[src/rtl/pattern_evt_pkg.sv]
// Shared types and helper functions for the pattern event window counter.
package pattern_evt_pkg;

    typedef enum logic [1:0] {
        IDLE   = 2'd0,
        COUNT  = 2'd1,
        REPORT = 2'd2
    } evt_state_t;

    // Timer must hold WIN_LEN-2; never narrower than one bit.
    function automatic int tmr_width(input int win_len);
        int w;
        w = $clog2(win_len - 1);
        if (w < 1) begin
            return 1;
        end else begin
            return w;
        end
    endfunction

    function automatic logic [31:0] sat_inc(input logic [31:0] val,
                                            input logic [31:0] max_val,
                                            input logic        en);
        logic [31:0] res;
        if (en && (val < max_val)) begin
            res = val + 32'd1;
        end else begin
            res = val;
        end
        return res;
    endfunction

endpackage

[src/rtl/evt_edge_det.sv]
// Rising-edge detector: registers the level and flags a low-to-high transition.
module evt_edge_det (
    input  logic clk,
    input  logic rst,
    input  logic d,
    output logic rise
);

    logic d_q_r;

    // Previous-cycle copy of the input level.
    always_ff @(posedge clk) begin
        if (rst) begin
            d_q_r <= 1'b0;
        end else begin
            d_q_r <= d;
        end
    end

    assign rise = d & ~d_q_r;

endmodule

[src/rtl/pattern_event_window_counter.sv]
// Counts detect events in a fixed window, reports on valid/ready and pulses irq on threshold.
// Optional REPORT-phase drop counter enabled by macro PATTERN_EVT_DROP_CNT_EN.
module pattern_event_window_counter
    import pattern_evt_pkg::*;
#(
    parameter int WIN_LEN = 16,
    parameter int CNT_W   = 4
) (
    input  logic             clk,
    input  logic             rst,
    input  logic             det_in,
    input  logic [CNT_W-1:0] cfg_thresh,
    output logic             irq,
    output logic             rpt_valid,
    input  logic             rpt_ready,
    output logic [CNT_W-1:0] rpt_count,
    output logic             rpt_hit,
    output logic             busy
`ifdef PATTERN_EVT_DROP_CNT_EN
    ,
    input  logic             drop_clr,
    output logic [7:0]       drop_cnt
`endif
);

    localparam int               TMR_W    = tmr_width(WIN_LEN);
    localparam logic [CNT_W-1:0] CNT_MAX  = {CNT_W{1'b1}};
    localparam logic [TMR_W-1:0] TMR_LOAD = TMR_W'(WIN_LEN - 2);

    evt_state_t       state_r;
    evt_state_t       state_s;
    logic             evt_s;
    logic [CNT_W-1:0] cnt_r;
    logic [CNT_W-1:0] cnt_nx_s;
    logic [CNT_W-1:0] thr_r;
    logic [TMR_W-1:0] timer_r;
    logic             open_s;
    logic             close_s;
    logic             accept_s;
    logic             cross_s;
    logic             irq_r;
    logic             rpt_valid_r;
    logic [CNT_W-1:0] rpt_count_r;
    logic             rpt_hit_r;
    logic             busy_r;

    evt_edge_det u_edge (
        .clk  (clk),
        .rst  (rst),
        .d    (det_in),
        .rise (evt_s)
    );

    // Next-state decode and window open/close/accept strobes.
    always_comb begin
        state_s  = state_r;
        cnt_nx_s = cnt_r;
        open_s   = 1'b0;
        close_s  = 1'b0;
        accept_s = 1'b0;
        cross_s  = 1'b0;
        case (state_r)
            IDLE: begin
                if (evt_s) begin
                    state_s = COUNT;
                    open_s  = 1'b1;
                    cross_s = (cfg_thresh == CNT_W'(1'b1));
                end else begin
                    state_s = IDLE;
                end
            end
            COUNT: begin
                cnt_nx_s = CNT_W'(sat_inc(32'(cnt_r), 32'(CNT_MAX), evt_s));
                // Only the transition from below to at-or-above threshold fires irq.
                cross_s  = (thr_r != {CNT_W{1'b0}}) && (cnt_r < thr_r) && (cnt_nx_s >= thr_r);
                if (timer_r == {TMR_W{1'b0}}) begin
                    state_s = REPORT;
                    close_s = 1'b1;
                end else begin
                    state_s = COUNT;
                end
            end
            REPORT: begin
                if (rpt_ready) begin
                    state_s  = IDLE;
                    accept_s = 1'b1;
                end else begin
                    state_s = REPORT;
                end
            end
            default: begin
                state_s = IDLE;
            end
        endcase
    end

    // State, window counter, timer, captured threshold and irq/busy registers.
    always_ff @(posedge clk) begin
        if (rst) begin
            state_r <= IDLE;
            cnt_r   <= {CNT_W{1'b0}};
            timer_r <= {TMR_W{1'b0}};
            thr_r   <= {CNT_W{1'b0}};
            irq_r   <= 1'b0;
            busy_r  <= 1'b0;
        end else begin
            state_r <= state_s;
            irq_r   <= cross_s;
            busy_r  <= (state_s != IDLE);
            if (open_s) begin
                cnt_r   <= CNT_W'(1'b1);
                timer_r <= TMR_LOAD;
                thr_r   <= cfg_thresh;
            end else if (state_r == COUNT) begin
                cnt_r <= cnt_nx_s;
                if (!close_s) begin
                    timer_r <= timer_r - TMR_W'(1'b1);
                end else begin
                    timer_r <= timer_r;
                end
            end else begin
                cnt_r   <= cnt_r;
                timer_r <= timer_r;
            end
        end
    end

    // Report holding registers: captured at window close, held until accepted.
    always_ff @(posedge clk) begin
        if (rst) begin
            rpt_valid_r <= 1'b0;
            rpt_count_r <= {CNT_W{1'b0}};
            rpt_hit_r   <= 1'b0;
        end else if (close_s) begin
            rpt_valid_r <= 1'b1;
            rpt_count_r <= cnt_nx_s;
            rpt_hit_r   <= (thr_r != {CNT_W{1'b0}}) && (cnt_nx_s >= thr_r);
        end else if (accept_s) begin
            rpt_valid_r <= 1'b0;
        end else begin
            rpt_valid_r <= rpt_valid_r;
        end
    end

    assign irq       = irq_r;
    assign rpt_valid = rpt_valid_r;
    assign rpt_count = rpt_count_r;
    assign rpt_hit   = rpt_hit_r;
    assign busy      = busy_r;

`ifdef PATTERN_EVT_DROP_CNT_EN
    logic [7:0] drop_cnt_r;

    // Events arriving while a report is pending; clear has priority.
    always_ff @(posedge clk) begin
        if (rst) begin
            drop_cnt_r <= 8'd0;
        end else if (drop_clr) begin
            drop_cnt_r <= 8'd0;
        end else if (evt_s && (state_r == REPORT)) begin
            drop_cnt_r <= 8'(sat_inc(32'(drop_cnt_r), 32'd255, 1'b1));
        end else begin
            drop_cnt_r <= drop_cnt_r;
        end
    end

    assign drop_cnt = drop_cnt_r;
`endif

endmodule

[config.mk]
export PLATFORM = ihp-sg13g2
export DESIGN_NAME = pattern_event_window_counter
export DESIGN_NICKNAME = d
export VERILOG_FILES = /design/src/rtl/pattern_evt_pkg.sv /design/src/rtl/evt_edge_det.sv /design/src/rtl/pattern_event_window_counter.sv
export SDC_FILE = /design/constraint.sdc
export NUM_CORES = 1
export LEC_CHECK = 0
export BUFFER_PORTS_ARGS = -buffer_cell sg13g2_buf_2
export CAP_MARGIN = 20
export CORE_MARGIN = 25
export CORE_UTILIZATION = 35
export CTS_CLUSTER_DIAMETER = 60
export DETAILED_ROUTE_END_ITERATION = 6
export PLACE_DENSITY = 0.67
export SLEW_MARGIN = 20
export SYNTH_ARGS = -nofsm -noshare
export SYNTH_HDL_FRONTEND = slang
export SYNTH_SLANG_ARGS = --single-unit
[constraint.sdc]
create_clock -name clk -period 1.11 [get_ports clk]
set_input_delay 0.111 -clock clk [delete_from_list [all_inputs] [get_ports clk]]
set_output_delay 0.111 -clock clk [all_outputs]
set_load 0.05 [all_outputs]
[ihp-sg13g2_excerpts/config.mk]
# Excerpt of ihp-sg13g2/config.mk
# A value set with ?= is a default, which the design's own settings replace.
export DONT_USE_CELLS += \
sg13g2_lgcp_1 \
sg13g2_sighold \
sg13g2_slgcp_1 \
sg13g2_dfrbp_2
export CORE_MARGIN ?= 17.5
export PLACE_DENSITY ?= 0.65
export MIN_ROUTING_LAYER    ?= Metal2
export MAX_ROUTING_LAYER    ?= Metal5
[ihp-sg13g2_excerpts/tech.lef]
# Excerpt of ihp-sg13g2/lef/sg13g2_tech.lef
LAYER Metal2
  TYPE ROUTING ;
  DIRECTION VERTICAL ;
  PITCH 0.48 ;
  WIDTH 0.20 ;
END Metal2
LAYER Metal3
  TYPE ROUTING ;
  DIRECTION HORIZONTAL ;
  PITCH 0.42 ;
  WIDTH 0.20 ;
END Metal3
LAYER Metal4
  TYPE ROUTING ;
  DIRECTION VERTICAL ;
  PITCH 0.48 ;
  WIDTH 0.20 ;
END Metal4
LAYER Metal5
  TYPE ROUTING ;
  DIRECTION HORIZONTAL ;
  PITCH 0.42 ;
  WIDTH 0.20 ;
END Metal5
# Excerpt of ihp-sg13g2/lef/sg13g2_stdcell.lef
SITE CoreSite
  CLASS CORE ;
  SIZE 0.48 BY 3.78 ;
END CoreSite
[ihp-sg13g2_excerpts/setRC.tcl]
# Excerpt of ihp-sg13g2/setRC.tcl
# Resistance in kohm and capacitance in pF, per um of wire. Final timing uses extracted values instead.
set_layer_rc -layer Metal2 -resistance 2.53519E-03 -capacitance 1.69121E-04
set_layer_rc -layer Metal3 -resistance 1.54329E-03 -capacitance 1.82832E-04
set_layer_rc -layer Metal4 -resistance 6.31424E-04 -capacitance 1.66454E-04
set_layer_rc -layer Metal5 -resistance 6.84051E-04 -capacitance 8.57431E-05
set_wire_rc -signal -resistance 2.07259E-03 -capacitance 1.73072E-04
set_wire_rc -clock -resistance 2.48603E-03 -capacitance 1.44812E-04
[ihp-sg13g2_excerpts/cells.lib]
/* An excerpt, not the whole library; the values are those that the flow read. Cells: for some kinds
   of gate, the type with the most total area after synthesis of run 1. It also covers part of the
   worst setup path after synthesis of run 1. Delay tables are given for some arcs of that path, cut
   to the rows and columns near its slews and loads. Of an arc's conditions, only those that set its
   delay on the path are kept. The other tables are samples, cut to their first index points. Other
   cells, attributes and tables are omitted. */
/* ihp-sg13g2/lib/sg13g2_stdcell_typ_1p20V_25C.lib */
library (sg13g2_stdcell_typ_1p20V_25C) {
  delay_model : table_lookup;
  capacitive_load_unit (1,pf);
  leakage_power_unit : "1pW";
  time_unit : "1ns";
  voltage_unit : "1V";
  nom_temperature : 25;
  nom_voltage : 1.2;
  operating_conditions (sg13g2_stdcell_typ_1p20V_25C) {
    process : 1;
    temperature : 25;
    voltage : 1.2;
  }
  power_lut_template (POWER_7x7ds1) {
    variable_1 : input_transition_time;
    variable_2 : total_output_net_capacitance;
  }
  lu_table_template (TIMING_DELAY_7x7ds1) {
    variable_1 : input_net_transition;
    variable_2 : total_output_net_capacitance;
  }
  power_lut_template (passive_POWER_7x1ds1) {
    variable_1 : input_transition_time;
  }
  cell (sg13g2_a21oi_1) {
    area : 9.072;
    cell_leakage_power : 114.477;
    pin (Y) {
      direction : "output";
      function : "!((A1*A2)+B1)";
      max_capacitance : 0.3;
      internal_power () {
        related_pin : "B1";
        rise_power (POWER_7x7ds1) {
          index_1 ("0.0186, 0.0966");
          index_2 ("0.001, 0.0234");
          values ( \
            "0.00220478, 0.00264468", \
            "0.00214634, 0.00240001" \
          );
        }
      }
    }
    pin (A1) {
      direction : "input";
      capacitance : 0.00301392;
    }
    pin (A2) {
      direction : "input";
      capacitance : 0.00304949;
    }
    pin (B1) {
      direction : "input";
      capacitance : 0.00287829;
    }
  }
  cell (sg13g2_a221oi_1) {
    area : 14.5152;
    pin (Y) {
      direction : "output";
      function : "!((A1*A2)+(B1*B2)+C1)";
      max_capacitance : 0.3;
      timing () {
        related_pin : "B1";
        timing_sense : negative_unate;
        timing_type : combinational;
        when : "(A1 * !A2 * B2 * !C1)";
        cell_fall (TIMING_DELAY_7x7ds1) {
          index_1 ("0.0966, 0.174, 0.3294");
          index_2 ("0.001, 0.0234, 0.039");
          values ( \
            "0.0772352, 0.182867, 0.247744", \
            "0.0973099, 0.22022, 0.288454", \
            "0.125271, 0.279726, 0.35872" \
          );
        }
      }
    }
    pin (A1) {
      direction : "input";
      capacitance : 0.00296655;
    }
    pin (A2) {
      direction : "input";
      capacitance : 0.00300247;
    }
    pin (B1) {
      direction : "input";
      capacitance : 0.00292453;
    }
    pin (B2) {
      direction : "input";
      capacitance : 0.00302059;
    }
    pin (C1) {
      direction : "input";
      capacitance : 0.0028559;
    }
  }
  cell (sg13g2_dfrbpq_1) {
    area : 48.9888;
    cell_leakage_power : 510.516;
    pin (Q) {
      direction : "output";
      function : "IQ";
      max_capacitance : 0.3;
      timing () {
        related_pin : "CLK";
        timing_sense : non_unate;
        timing_type : rising_edge;
        cell_rise (TIMING_DELAY_7x7ds1) {
          index_1 ("0.0186, 0.0966");
          index_2 ("0.001, 0.0234");
          values ( \
            "0.156312, 0.221556", \
            "0.193883, 0.259702" \
          );
        }
      }
    }
    pin (CLK) {
      direction : "input";
      capacitance : 0.00276968;
      internal_power () {
        rise_power (passive_POWER_7x1ds1) {
          index_1 ("0.0186, 0.0966, 0.174");
          values ( \
            "0.0110468, 0.0106605, 0.0106869" \
          );
        }
      }
    }
    pin (D) {
      direction : "input";
      capacitance : 0.00141962;
    }
    pin (RESET_B) {
      direction : "input";
      capacitance : 0.00508666;
    }
    ff (IQ,IQN) {
      clear : "RESET_B'";
      clocked_on : "CLK";
      next_state : "D";
    }
  }
  cell (sg13g2_nand2_1) {
    area : 7.2576;
    cell_leakage_power : 81.2456;
    pin (Y) {
      direction : "output";
      function : "!(A*B)";
      max_capacitance : 0.3;
    }
    pin (A) {
      direction : "input";
      capacitance : 0.00288593;
    }
    pin (B) {
      direction : "input";
      capacitance : 0.00297812;
    }
  }
  cell (sg13g2_nand3b_1) {
    area : 12.7008;
    pin (Y) {
      direction : "output";
      function : "!(!A_N*B*C)";
      max_capacitance : 0.3;
      timing () {
        related_pin : "C";
        timing_sense : negative_unate;
        timing_type : combinational;
        cell_fall (TIMING_DELAY_7x7ds1) {
          index_1 ("0.0186, 0.0966");
          index_2 ("0.001, 0.0234");
          values ( \
            "0.0602347, 0.196311", \
            "0.0852217, 0.226951" \
          );
        }
      }
    }
    pin (A_N) {
      direction : "input";
      capacitance : 0.00222256;
    }
    pin (B) {
      direction : "input";
      capacitance : 0.00297309;
    }
    pin (C) {
      direction : "input";
      capacitance : 0.00298984;
    }
  }
  cell (sg13g2_nor2_1) {
    area : 7.2576;
    cell_leakage_power : 82.9235;
    pin (Y) {
      direction : "output";
      function : "!(A+B)";
      max_capacitance : 0.3;
    }
    pin (A) {
      direction : "input";
      capacitance : 0.00304068;
    }
    pin (B) {
      direction : "input";
      capacitance : 0.00291906;
    }
  }
  cell (sg13g2_nor4_2) {
    area : 21.7728;
    pin (Y) {
      direction : "output";
      function : "!(A+B+C+D)";
      max_capacitance : 0.6;
      timing () {
        related_pin : "A";
        timing_sense : negative_unate;
        timing_type : combinational;
        cell_rise (TIMING_DELAY_7x7ds1) {
          index_1 ("0.0186, 0.0966");
          index_2 ("0.001, 0.0468");
          values ( \
            "0.111204, 0.386114", \
            "0.13666, 0.41212" \
          );
        }
      }
    }
    pin (A) {
      direction : "input";
      capacitance : 0.00575888;
    }
    pin (B) {
      direction : "input";
      capacitance : 0.00571716;
    }
    pin (C) {
      direction : "input";
      capacitance : 0.00567206;
    }
    pin (D) {
      direction : "input";
      capacitance : 0.00553397;
    }
  }
  cell (sg13g2_o21ai_1) {
    area : 9.072;
    cell_leakage_power : 126.64;
    pin (Y) {
      direction : "output";
      function : "!((A1+A2)*B1)";
      max_capacitance : 0.3;
      timing () {
        related_pin : "A2";
        timing_sense : negative_unate;
        timing_type : combinational;
        cell_fall (TIMING_DELAY_7x7ds1) {
          index_1 ("0.0186, 0.0966");
          index_2 ("0.001, 0.0234");
          values ( \
            "0.0393224, 0.133673", \
            "0.0625656, 0.168741" \
          );
        }
      }
    }
    pin (A1) {
      direction : "input";
      capacitance : 0.00337155;
    }
    pin (A2) {
      direction : "input";
      capacitance : 0.0033406;
    }
    pin (B1) {
      direction : "input";
      capacitance : 0.00320963;
    }
  }
  cell (sg13g2_or4_1) {
    area : 14.5152;
    pin (X) {
      direction : "output";
      function : "(A+B+C+D)";
      max_capacitance : 0.3;
      timing () {
        related_pin : "C";
        timing_sense : positive_unate;
        timing_type : combinational;
        cell_fall (TIMING_DELAY_7x7ds1) {
          index_1 ("0.0186, 0.0966");
          index_2 ("0.001, 0.0234, 0.039");
          values ( \
            "0.166238, 0.252877, 0.294672", \
            "0.191865, 0.279143, 0.320768" \
          );
        }
      }
    }
    pin (A) {
      direction : "input";
      capacitance : 0.00258785;
    }
    pin (B) {
      direction : "input";
      capacitance : 0.00249715;
    }
    pin (C) {
      direction : "input";
      capacitance : 0.00246439;
    }
    pin (D) {
      direction : "input";
      capacitance : 0.00238229;
    }
  }
}
* Use of the excerpt's cells after synthesis of run 1
** Cells by type
- dfrbpq_1 :: number 23, area 1126.7 µm²
- a21oi_1 :: number 24, area 217.7 µm²
- nor2_1 :: number 19, area 137.9 µm²
- nand2_1 :: number 15, area 108.9 µm²
- o21ai_1 :: number 10, area 90.7 µm²
- a221oi_1 :: number 5, area 72.6 µm²
- nand3b_1 :: number 3, area 38.1 µm²
- nor4_2 :: number 1, area 21.8 µm²
- or4_1 :: number 1, area 14.5 µm²
- types not in the excerpt (17) :: number 63, area 587.9 µm²
- all cells :: number 164, area 2416.8 µm²

* Cell delays on the worst setup path before layout of run 1
No wires, ideal clock.
** Launch
- Path type :: register to register
- Clock arrival at the launching flip-flop :: 0.0000 ns
** Arc by arc
- dfrbpq_1 :: timing arc CLK to Q, edges rise to rise, slew at the input 0.0000 ns, load 0.0148 pF, cell delay 0.1874 ns
- nand3b_1 :: timing arc C to Y, edges rise to fall, slew at the input 0.0700 ns, load 0.0036 pF, cell delay 0.0926 ns
- buf_4 :: timing arc A to X, edges fall to fall, slew at the input 0.0600 ns, load 0.0244 pF, cell delay 0.0987 ns
- or4_1 :: timing arc C to X, edges fall to fall, slew at the input 0.0346 ns, load 0.0031 pF, cell delay 0.1797 ns
- o21ai_1 :: timing arc B1 to Y, edges fall to rise, slew at the input 0.0425 ns, load 0.0059 pF, cell delay 0.0518 ns
- a221oi_1 :: timing arc B1 to Y, edges rise to fall, slew at the input 0.0977 ns, load 0.0058 pF, cell delay 0.1003 ns
- nor4_2 :: timing arc A to Y, edges fall to rise, slew at the input 0.0879 ns, load 0.0035 pF, cell delay 0.1490 ns
- o21ai_1 :: timing arc A2 to Y, edges rise to fall, slew at the input 0.0946 ns, load 0.0014 pF, cell delay 0.0640 ns
** At the end point
- Arrival :: 0.9235 ns
- Required time :: 0.9879 ns
- Setup slack :: 0.0645 ns

==> flow_metrics.tcl, run 1 <==
set metrics [dict create \
    status "complete, no violations" \
    synthCells 164 \
    drive_gt1_frac 0.1404 \
    hp-class "in -> reg" \
    synth_ff_type "dfrbpq_1" \
    cts_tree "done" \
    place_area_um2 2816 \
    drt-total-wl_mm 4.571 \
    crit_path_cell_trace "nand3b_1 > buf_4 > buf_1 > nor2_2 > o21ai_1 > a221oi_1 > nor4_2 > o21ai_1" \
    path_max_fanout 5 \
    tightest_slew_ns 0.1945 \
    setup_violations 0 \
    fin_crit_ns 1.099 \
    cts-root-buf "buf_4" \
    routedWlPerCell_um 20.05 \
    clk-insertion-delay-late_ns 0.19 \
    num_rows 21 \
    cap_viol_max_count 0 \
    max_stage_delay_ns 0.20 \
    setup_ws_ns 0.01110 \
    drtIter0Drc 43 \
    grt_pass1_vias 1247 \
    drv_fanout 0 \
    synth-compound-area-share 0.1682 \
    start_util 0.3688 \
    utilization 0.4496 \
    crit_top_cell "o21ai_1" \
    via_per_inst 5.544 \
    synthMuxAreaShare 0 \
    path_class "reg -> reg" \
    worstPathRequired_ns 1.18 \
    p_leak_nw 231.2 \
    detailedPlace.worstSlack_ns -0.03840 \
    fmax_mhz 910.0 \
    power_density_nw_per_um2 603.5 \
    grt_max_degree 9 \
    ir_worst_vdd_uv 4647 \
    num_io_pins 16 \
    synth-xor-area-share 0 \
    hpwl_mm 3.556 \
    vias 1264 \
    hold_viol 0 \
    firstDrtPassIters 4 \
    synth_comb_area_leader "simple AND/OR/NAND/NOR gates" \
    die_h_um 133.1 \
    yosysSeqAreaShare 0.4662 \
    fin_area_um2 2947 \
    dieWidth_um 133.1 \
    worst_setup_hold_path_clk_slew_ns 0.05 \
    post-route-period-util 0.9900 \
    rsz0062_at_grt "yes" \
    cts_inserted_buffers 5 \
    ant_nets 0 \
    path_buf_inv 2 \
    gr-total-overflow 0 \
    num-nets-final 237 \
    cp.arrival_ns 1.17 \
    cts.sinks 23 \
    die_area_um2 17710 \
    htreeDepth 2 \
    startpoint_type "flop" \
    finClkSkew_ns 0.005622 \
    yosysWarnings 1 \
    synthSimpleGateAreaFrac 0.3161 \
    critical-path-top-delay-family "compound AO/OA/AOI/OAI gates" \
    yosysUniqueCellTypes 26 \
    portBuffers 15 \
    clockBufferDepth 2 \
    coreArea_um2 6554 \
    relSlewSlack 0.9224 \
    antenna_found_initial 0 \
    antennaDiodeCount 0 \
    slowest_stage "a221oi_1" \
    fin_total_pwr_mw 1.778 \
    syn_avg_cell_area_um2 14.74 \
    drcViolationCount 0 \
    groute.usage.overall 0.03644 \
    netlist_area_um2 2417 \
    gp_congestion 0.4755 \
    taps 0 \
    area_growth_pct 21.92 \
    cp-end-kind "flop" \
    ys_seq_elements 23 \
    slew_viol_final 0 \
    grt_pass1_wl_mm 7.329 \
]
## Yosys cell counts, types with 4 or more instances
library cell / count / area, um^2
a21oi_1: 24 / 217.7
dfrbpq_1: 23 / 1127
nor2_1: 19 / 137.9
nand2_1: 15 / 108.9
nor3_1: 15 / 136.1
o21ai_1: 10 / 90.72
inv_1: 7 / 38.10
nand2b_1: 7 / 63.50
nor2b_1: 6 / 54.43
a221oi_1: 5 / 72.58
nand3_1: 4 / 36.29
## cell type report
class	count	area [um^2]
fill	425	3607
tie	23	166.9
clock inverter	1	5.443
sequential	23	1127
inverter	7	38.10
multi-input combinational	126	1178
timing repair buffer	43	359.3
clock buffer	5	72.58
## cells by family after synthesis
| family | after synthesis |
|---|---|
| AOI/OAI and AO/OA | 41 |
| DFF | 23 |
| and+or+nand+nor | 85 |
| other | 1 |
| buffers and inverters | 14 |
## path summary, 6_finish.rpt
| path | startpoint | to | slack, ns | cells after the start |
|---|---|---|---|---|
| worst max-delay path | u_edge.d_q_r | rpt_hit | 0.01 | 8 |
| worst min-delay path | det_in | u_edge.d_q_r | 0.09 | 2 |
| worst max register to register | u_edge.d_q_r | rpt_hit | 0.01 | 8 |
| worst min register to register | rpt_count[1] | rpt_count[1] | 0.30 | 2 |
## per-layer routing
metal | GRT usage | up-vias | wire, um
Metal1 | - | 693 | -
Metal2 | 0.09124 | 540 | 2502
Metal3 | 0.05820 | 31 | 1932
Metal4 | 0 | 0 | 135
Metal5 | 0 | - | 0
## cell usage in the layout, fill, tap and decap left out, drive strengths merged
cell / netlist / final
buf: 7 / 48
a21oi: 24 / 24
dfrbpq: 23 / 23
tiehi: 1 / 23
nor2: 22 / 22
nand2: 15 / 15
nor3: 15 / 15
o21ai: 10 / 10
inv: 7 / 8
nand2b: 8 / 8
nor2b: 6 / 6
a221oi: 5 / 5
nand3: 4 / 4
nor4: 4 / 4
or2: 3 / 3
nand3b: 3 / 3
or3: 2 / 2
a21o: 2 / 2
and2: 2 / 2
or4: 1 / 1
## timing repair
action                                 in CTS  in global routing
setup buffers                               1                  4
pin swaps                                   1                  5
setup endpoints to repair                   3                  5
hold buffers                                0                  0
gates resized for setup                     0                  2
endpoints found under the hold margin       0                  0
## state kept, by name, summed over array words and instances, names as in the netlist
register      flops
thr_r             4
irq               1
rpt_hit           1
cnt_r             4
busy              1
state_r           2
timer_r           4
rpt_count         4
u_edge.d_q_r      1
rpt_valid         1
## worst reg2reg max path, stage delays in order (launching register included)
cell and delay, ns:
dfrbpq_1 0.18, nand3b_1 0.10, buf_4 0.10, buf_1 0.07, nor2_2 0.08, o21ai_1 0.09
a221oi_1 0.20, nor4_2 0.08, o21ai_1 0.08
## where the power goes
part,internal (mW),total [mW],switching [mW]
Sequential,1.18,1.20,0.0270
Combinational,0.0866,0.218,0.131
Clock,0.169,0.356,0.187
## metrics by stage
| stage | setup TNS (ns) | std cells | hold WS, ns |
|---|---|---|---|
| 3_5_place_dp | -0.05136 | 217 | 0.2881 |
| 5_1_grt | -0.1589 | 228 | 0.07568 |
| 3_3_place_gp | 0 | 217 | 0.2832 |
| 4_1_cts | 0 | 224 | 0.08105 |
| 6_report | 0 | 228 | 0.08877 |
| 2_1_floorplan | 0 | 186 | 0.1704 |
Note: power is estimated with default switching activity, not from simulation.
==> run 2: changes to the inputs <==
Settings changed: ABC_AREA set to 1, RECOVER_POWER set to 25.
==> flow_metrics.tcl, run 2 <==
set metrics [dict create \
    status "finished with violations" \
    violations "negative setup slack" \
    antennaDiodeCount 0 \
    hpwl_mm 3.377 \
    cp-end-kind "flop" \
    dieWidth_um 130.6 \
    ys_seq_elements 23 \
    path_class "reg -> reg" \
    synthSimpleGateAreaFrac 0.2785 \
    via_per_inst 5.082 \
    drive_gt1_frac 0.2000 \
    yosysMostFrequentCell "nand2_1" \
    ant_nets 0 \
    netlist_area_um2 2273 \
    portBuffers 15 \
    vias 1118 \
    hold_viol 0 \
    coreArea_um2 6024 \
    drt-total-wl_mm 4.145 \
    clockBufferDepth 2 \
    synthMuxAreaShare 0 \
    ff2ff_setup_slack_ns -0.04 \
    path_max_fanout 4 \
    setup_ws_ns -0.04156 \
    antenna_found_initial 0 \
    r2r-start "u_edge.d_q_r" \
    slew_viol_final 0 \
    final_common_cell "buf_1" \
    grt_pass1_vias 1179 \
    ir_worst_vdd_uv 5323 \
    cts.sinks 23 \
    synth.top_cell.area_share 0.4956 \
    synth-compound-area-share 0.1612 \
    num-nets-final 229 \
    yosysWarnings 1 \
    r2r_cells 14 \
    routedWlPerCell_um 18.84 \
    worst_setup_hold_path_clk_slew_ns 0.04 \
    start_util 0.3774 \
    yosysUniqueCellTypes 23 \
    die_area_um2 17060 \
    synth_common_cells "nand2_1 (24), dfrbpq_1 (23), a21oi_1 (19)" \
    drcViolationCount 0 \
    worstPathRequired_ns 1.18 \
    cp.arrival_ns 1.22 \
    die_h_um 130.6 \
    fmax_mhz 868.4 \
    final_cell_mix "buf_1 (25), nand2_1 (24), tiehi (23)" \
    drv_fanout 0 \
    yosysSeqAreaShare 0.4956 \
    cts_inserted_buffers 5 \
    cap_viol_max_count 0 \
    yosys-top-cells-area "dfrbpq_1 (50%), nand2_1 (7.7%), a21oi_1 (7.6%)" \
    yosysTopAreaCell "dfrbpq_1" \
    grt_max_degree 9 \
    fin_crit_ns 1.152 \
    rsz0062_at_grt "yes" \
    r2r-end "rpt_hit" \
    tightest_slew_ns 0.2274 \
    synthCells 157 \
    setup_tns_ns -0.06523 \
    fin_total_pwr_mw 1.875 \
    syn_avg_cell_area_um2 14.48 \
    area_growth_pct 22.83 \
    groute.usage.overall 0.03439 \
    gp_congestion 0.4489 \
    drtIter0Drc 36 \
    cts_tree "done" \
    setup_violations 2 \
    power_density_nw_per_um2 671.3 \
    hp-class "in -> reg" \
    detailedPlace.worstSlack_ns -0.03888 \
    clk-insertion-delay-late_ns 0.19 \
    whs_ns 0.05707 \
    p_leak_nw 209.1 \
    firstDrtPassIters 4 \
    cts-root-buf "buf_4" \
    taps 0 \
    finClkSkew_ns 0.001582 \
    startpoint "u_edge.d_q_r" \
    num_io_pins 16 \
    htreeDepth 2 \
    synth_ff_type "dfrbpq_1" \
    crit_end "rpt_hit" \
    synth_comb_area_leader "simple AND/OR/NAND/NOR gates" \
    post-route-period-util 1.037 \
    num_rows 20 \
    relSlewSlack 0.9093 \
    grt_pass1_wl_mm 6.660 \
    startpoint_type "flop" \
    gr-total-overflow 0 \
    synth-xor-area-share 0 \
]
## run 2: final cells by class
type / count / area (um^2)
flip-flops and latches: 23 / 1132
inverters: 21 / 134.3
repair buffers: 36 / 281.2
multi-input cells: 111 / 999.7
fillers: 390 / 3231
tie cells: 23 / 166.9
clock buffers: 5 / 72.58
clock inverters: 1 / 5.443
## run 2: worst min-delay path by stage
| stage | from | endpoint | slack, ns | cells after the start |
|---|---|---|---|---|
| floorplan | det_in | u_edge.d_q_r | 0.20 | 1 |
| global placement | rst | timer_r[2] | 0.25 | 2 |
| detailed placement | rst | timer_r[2] | 0.26 | 2 |
| CTS | rst | timer_r[2] | 0.05 | 2 |
| global route | rst | timer_r[1] | 0.04 | 2 |
| finish | rst | timer_r[2] | 0.06 | 2 |
## run 2: through the flow
step | utilization | instance area, um^2 | std cells
2_1_floorplan | - | 2433 | 179
5_1_grt | 0.4636 | 2792 | 220
4_1_cts | 0.4608 | 2776 | 217
6_report | 0.4636 | 2792 | 220
3_5_place_dp | 0.4461 | 2687 | 210
3_3_place_gp | 0.4461 | 2687 | 210
## run 2: logic make-up after synthesis
logic type | count (synthesis)
AOI/OAI and AO/OA | 38
buffers and inverters | 22
DFF | 23
other | 1
and+or+nand+nor | 73
## run 2: worst max-delay path: stages, from the launching register on
cell and delay (ns):
dfrbpq_2 0.19, inv_4 0.02, nand2_2 0.05, nor2b_2 0.09, nand3_1 0.16, nand2_2 0.08
nand2_2 0.08, nor2_2 0.06, nor2b_2 0.04, nor2_2 0.05, nor2_2 0.04, nand2_2 0.04
nand2_2 0.05, nand2_2 0.03, a21oi_2 0.04
## run 2: repair_timing
item / 4_1_cts / 5_1_grt
pin swaps: 6 / 6
endpoints found under the hold margin: 0 / 0
setup buffers: 1 / 3
gates cloned: 0 / 0
gates resized for setup: 2 / 2
endpoints found under the setup margin: 2 / 6
hold buffers: 0 / 0
## run 2: metal layers
layer	global-route usage	routed length, um	vias to the layer above
Metal1	-	-	637
Metal2	0.08875	2391	460
Metal3	0.05285	1672	21
Metal4	0	81	0
Metal5	0	0	-
## run 2: power breakdown
group	switching, mW	internal (mW)
clock network	0.173	0.169
logic	0.195	0.104
registers	0.0283	1.20
total	0.397	1.48
==> run 3: changes to the inputs <==
Settings changed: PLACE_DENSITY 0.67 to 0.65.
Clock period 1.11 ns to 1.1 ns, I/O delays scaled along.
==> flow_metrics.tcl, run 3 (synthesis gave the netlist of run 2 again) <==
set metrics [dict create \
    routedWlPerCell_um 18.20 \
    num_rows 20 \
    drv_fanout 0 \
    cts_tree "done" \
    drive_gt1_frac 0.1991 \
    dp_cells 212 \
    path_max_fanout 4 \
    antenna_found_initial 0 \
    holdPathStages 2 \
    finClkSkew_ns 0.008978 \
    p_leak_nw 202.5 \
    drcViolationCount 0 \
    violations "negative setup slack" \
    setup_ws_ns -0.001464 \
    clk-insertion-delay-late_ns 0.20 \
    taps 0 \
    crit_path_cell_trace "inv_4 > nand2_2 > nor2b_2 > nand3_1 > nand2_2 > nand2_2 > nor2_2 > nor2b_2 > nor2_2 > nor2_2 > nand2_2 > nand2_2 > nand2_2 > a21oi_2" \
    path_buf_inv 1 \
    startpoint_type "flop" \
    worstPathRequired_ns 1.19 \
    final_cell_mix "buf_1 (25), nand2_1 (23), tiehi (23)" \
    gp_congestion 0.4796 \
    fmax_mhz 907.9 \
    grt_pass1_vias 1238 \
    utilization 0.4651 \
    antennaDiodeCount 0 \
    gr-total-overflow 0 \
    hp-class "in -> reg" \
    area_growth_pct 23.22 \
    coreArea_um2 6024 \
    fin_crit_ns 1.101 \
    clockBufferDepth 2 \
    cap_viol_max_count 0 \
    crit_top_cell "nand2_2" \
    cp.arrival_ns 1.19 \
    drt-total-wl_mm 4.022 \
    num-nets-final 230 \
    via_per_inst 5.163 \
    nFillCells 411 \
    r2r_cells 14 \
    grt_pass1_wl_mm 6.717 \
    cts.sinks 23 \
    slowest_stage "dfrbpq_2" \
    cp.depth 14 \
    setup_violations 1 \
    critical-path-top-delay-family "simple AND/OR/NAND/NOR gates" \
    layoutNonFillerInstCount 221 \
    die_area_um2 17060 \
    dieWidth_um 130.6 \
    hpwl_mm 3.324 \
    slew_viol_final 0 \
    grt_max_degree 9 \
    cts_inserted_buffers 5 \
    cp-end-kind "flop" \
    ant_nets 0 \
    portBuffers 15 \
    worst_setup_hold_path_clk_slew_ns 0.05 \
    cts-root-buf "buf_4" \
    drtIter0Drc 47 \
    ir_worst_vdd_uv 5737 \
    num_io_pins 16 \
    setup_tns_ns -0.001464 \
    final_common_cell "buf_1" \
    start_util 0.3774 \
    firstDrtPassIters 4 \
    power_density_nw_per_um2 677.7 \
    die_h_um 130.6 \
    vias 1141 \
    rsz0062_at_grt "yes" \
    path_class "reg -> reg" \
    status "finished with violations" \
    post-route-period-util 1.001 \
    htreeDepth 2 \
    max_stage_delay_ns 0.19 \
    groute.usage.overall 0.03433 \
    tightest_slew_ns 0.2219 \
    relSlewSlack 0.9115 \
    hold_viol 0 \
]
==> run 3: metal layers <==
layer   routed length [um]  track usage  vias up
Metal5                   0            0        -
Metal4                  24            0        0
Metal3                1923      0.05999        9
Metal2                2074      0.07927      494
Metal1                   -            -      638
==> run 3: report_power, final <==
| part | switching (mW) | internal, mW | total (mW) |
|---|---|---|---|
| clock | 0.187 | 0.170 | 0.357 |
| sequential | 0.0276 | 1.21 | 1.24 |
| combinational | 0.194 | 0.105 | 0.299 |
==> run 3: cell type report <==
| type | instances | area, um^2 | share of cell area |
|---|---|---|---|
| Sequential cell | 23 | 1130 | 0.4035 |
| Clock buffer | 5 | 72.58 | 0.02591 |
| Clock inverter | 1 | 5.443 | 0.001943 |
| Tie cell | 23 | 166.9 | 0.05959 |
| Timing Repair Buffer | 37 | 290.3 | 0.1036 |
| Inverter | 21 | 132.5 | 0.04728 |
| Multi-Input combinational cell | 111 | 1003 | 0.3582 |
==> run 3: through the flow <==
| step | power, mW | hold slack, ns | setup WS (ns) | instance area (um^2) |
|---|---|---|---|---|
| floorplan | 1.465 | 0.2001 | 0.07530 | 2433 |
| global placement | 1.557 | 0.2795 | 0.001931 | 2703 |
| detailed placement | 1.559 | 0.2772 | -0.02577 | 2703 |
| CTS | 1.913 | 0.06641 | -0.01114 | 2801 |
| global route | 1.979 | 0.06409 | -0.1337 | 2801 |
| finish | 1.898 | 0.06559 | -0.001464 | 2801 |
==> run 3: final timing paths <==
check | to | startpoint | slack [ns]
hold reg to reg | timer_r[2] | timer_r[2] | 0.31
setup / recovery | rpt_hit | u_edge.d_q_r | -0.001
hold / removal | rpt_hit | rst | 0.07
setup reg to reg | rpt_hit | u_edge.d_q_r | -0.001
==> run 3: what timing repair did <==
| action | in CTS | in global routing |
|---|---|---|
| setup endpoints to repair | 1 | 5 |
| cloned | 0 | 0 |
| setup buffers | 2 | 1 |
| resized for setup | 2 | 1 |
| pin swaps | 3 | 2 |
| hold buffers | 0 | 0 |
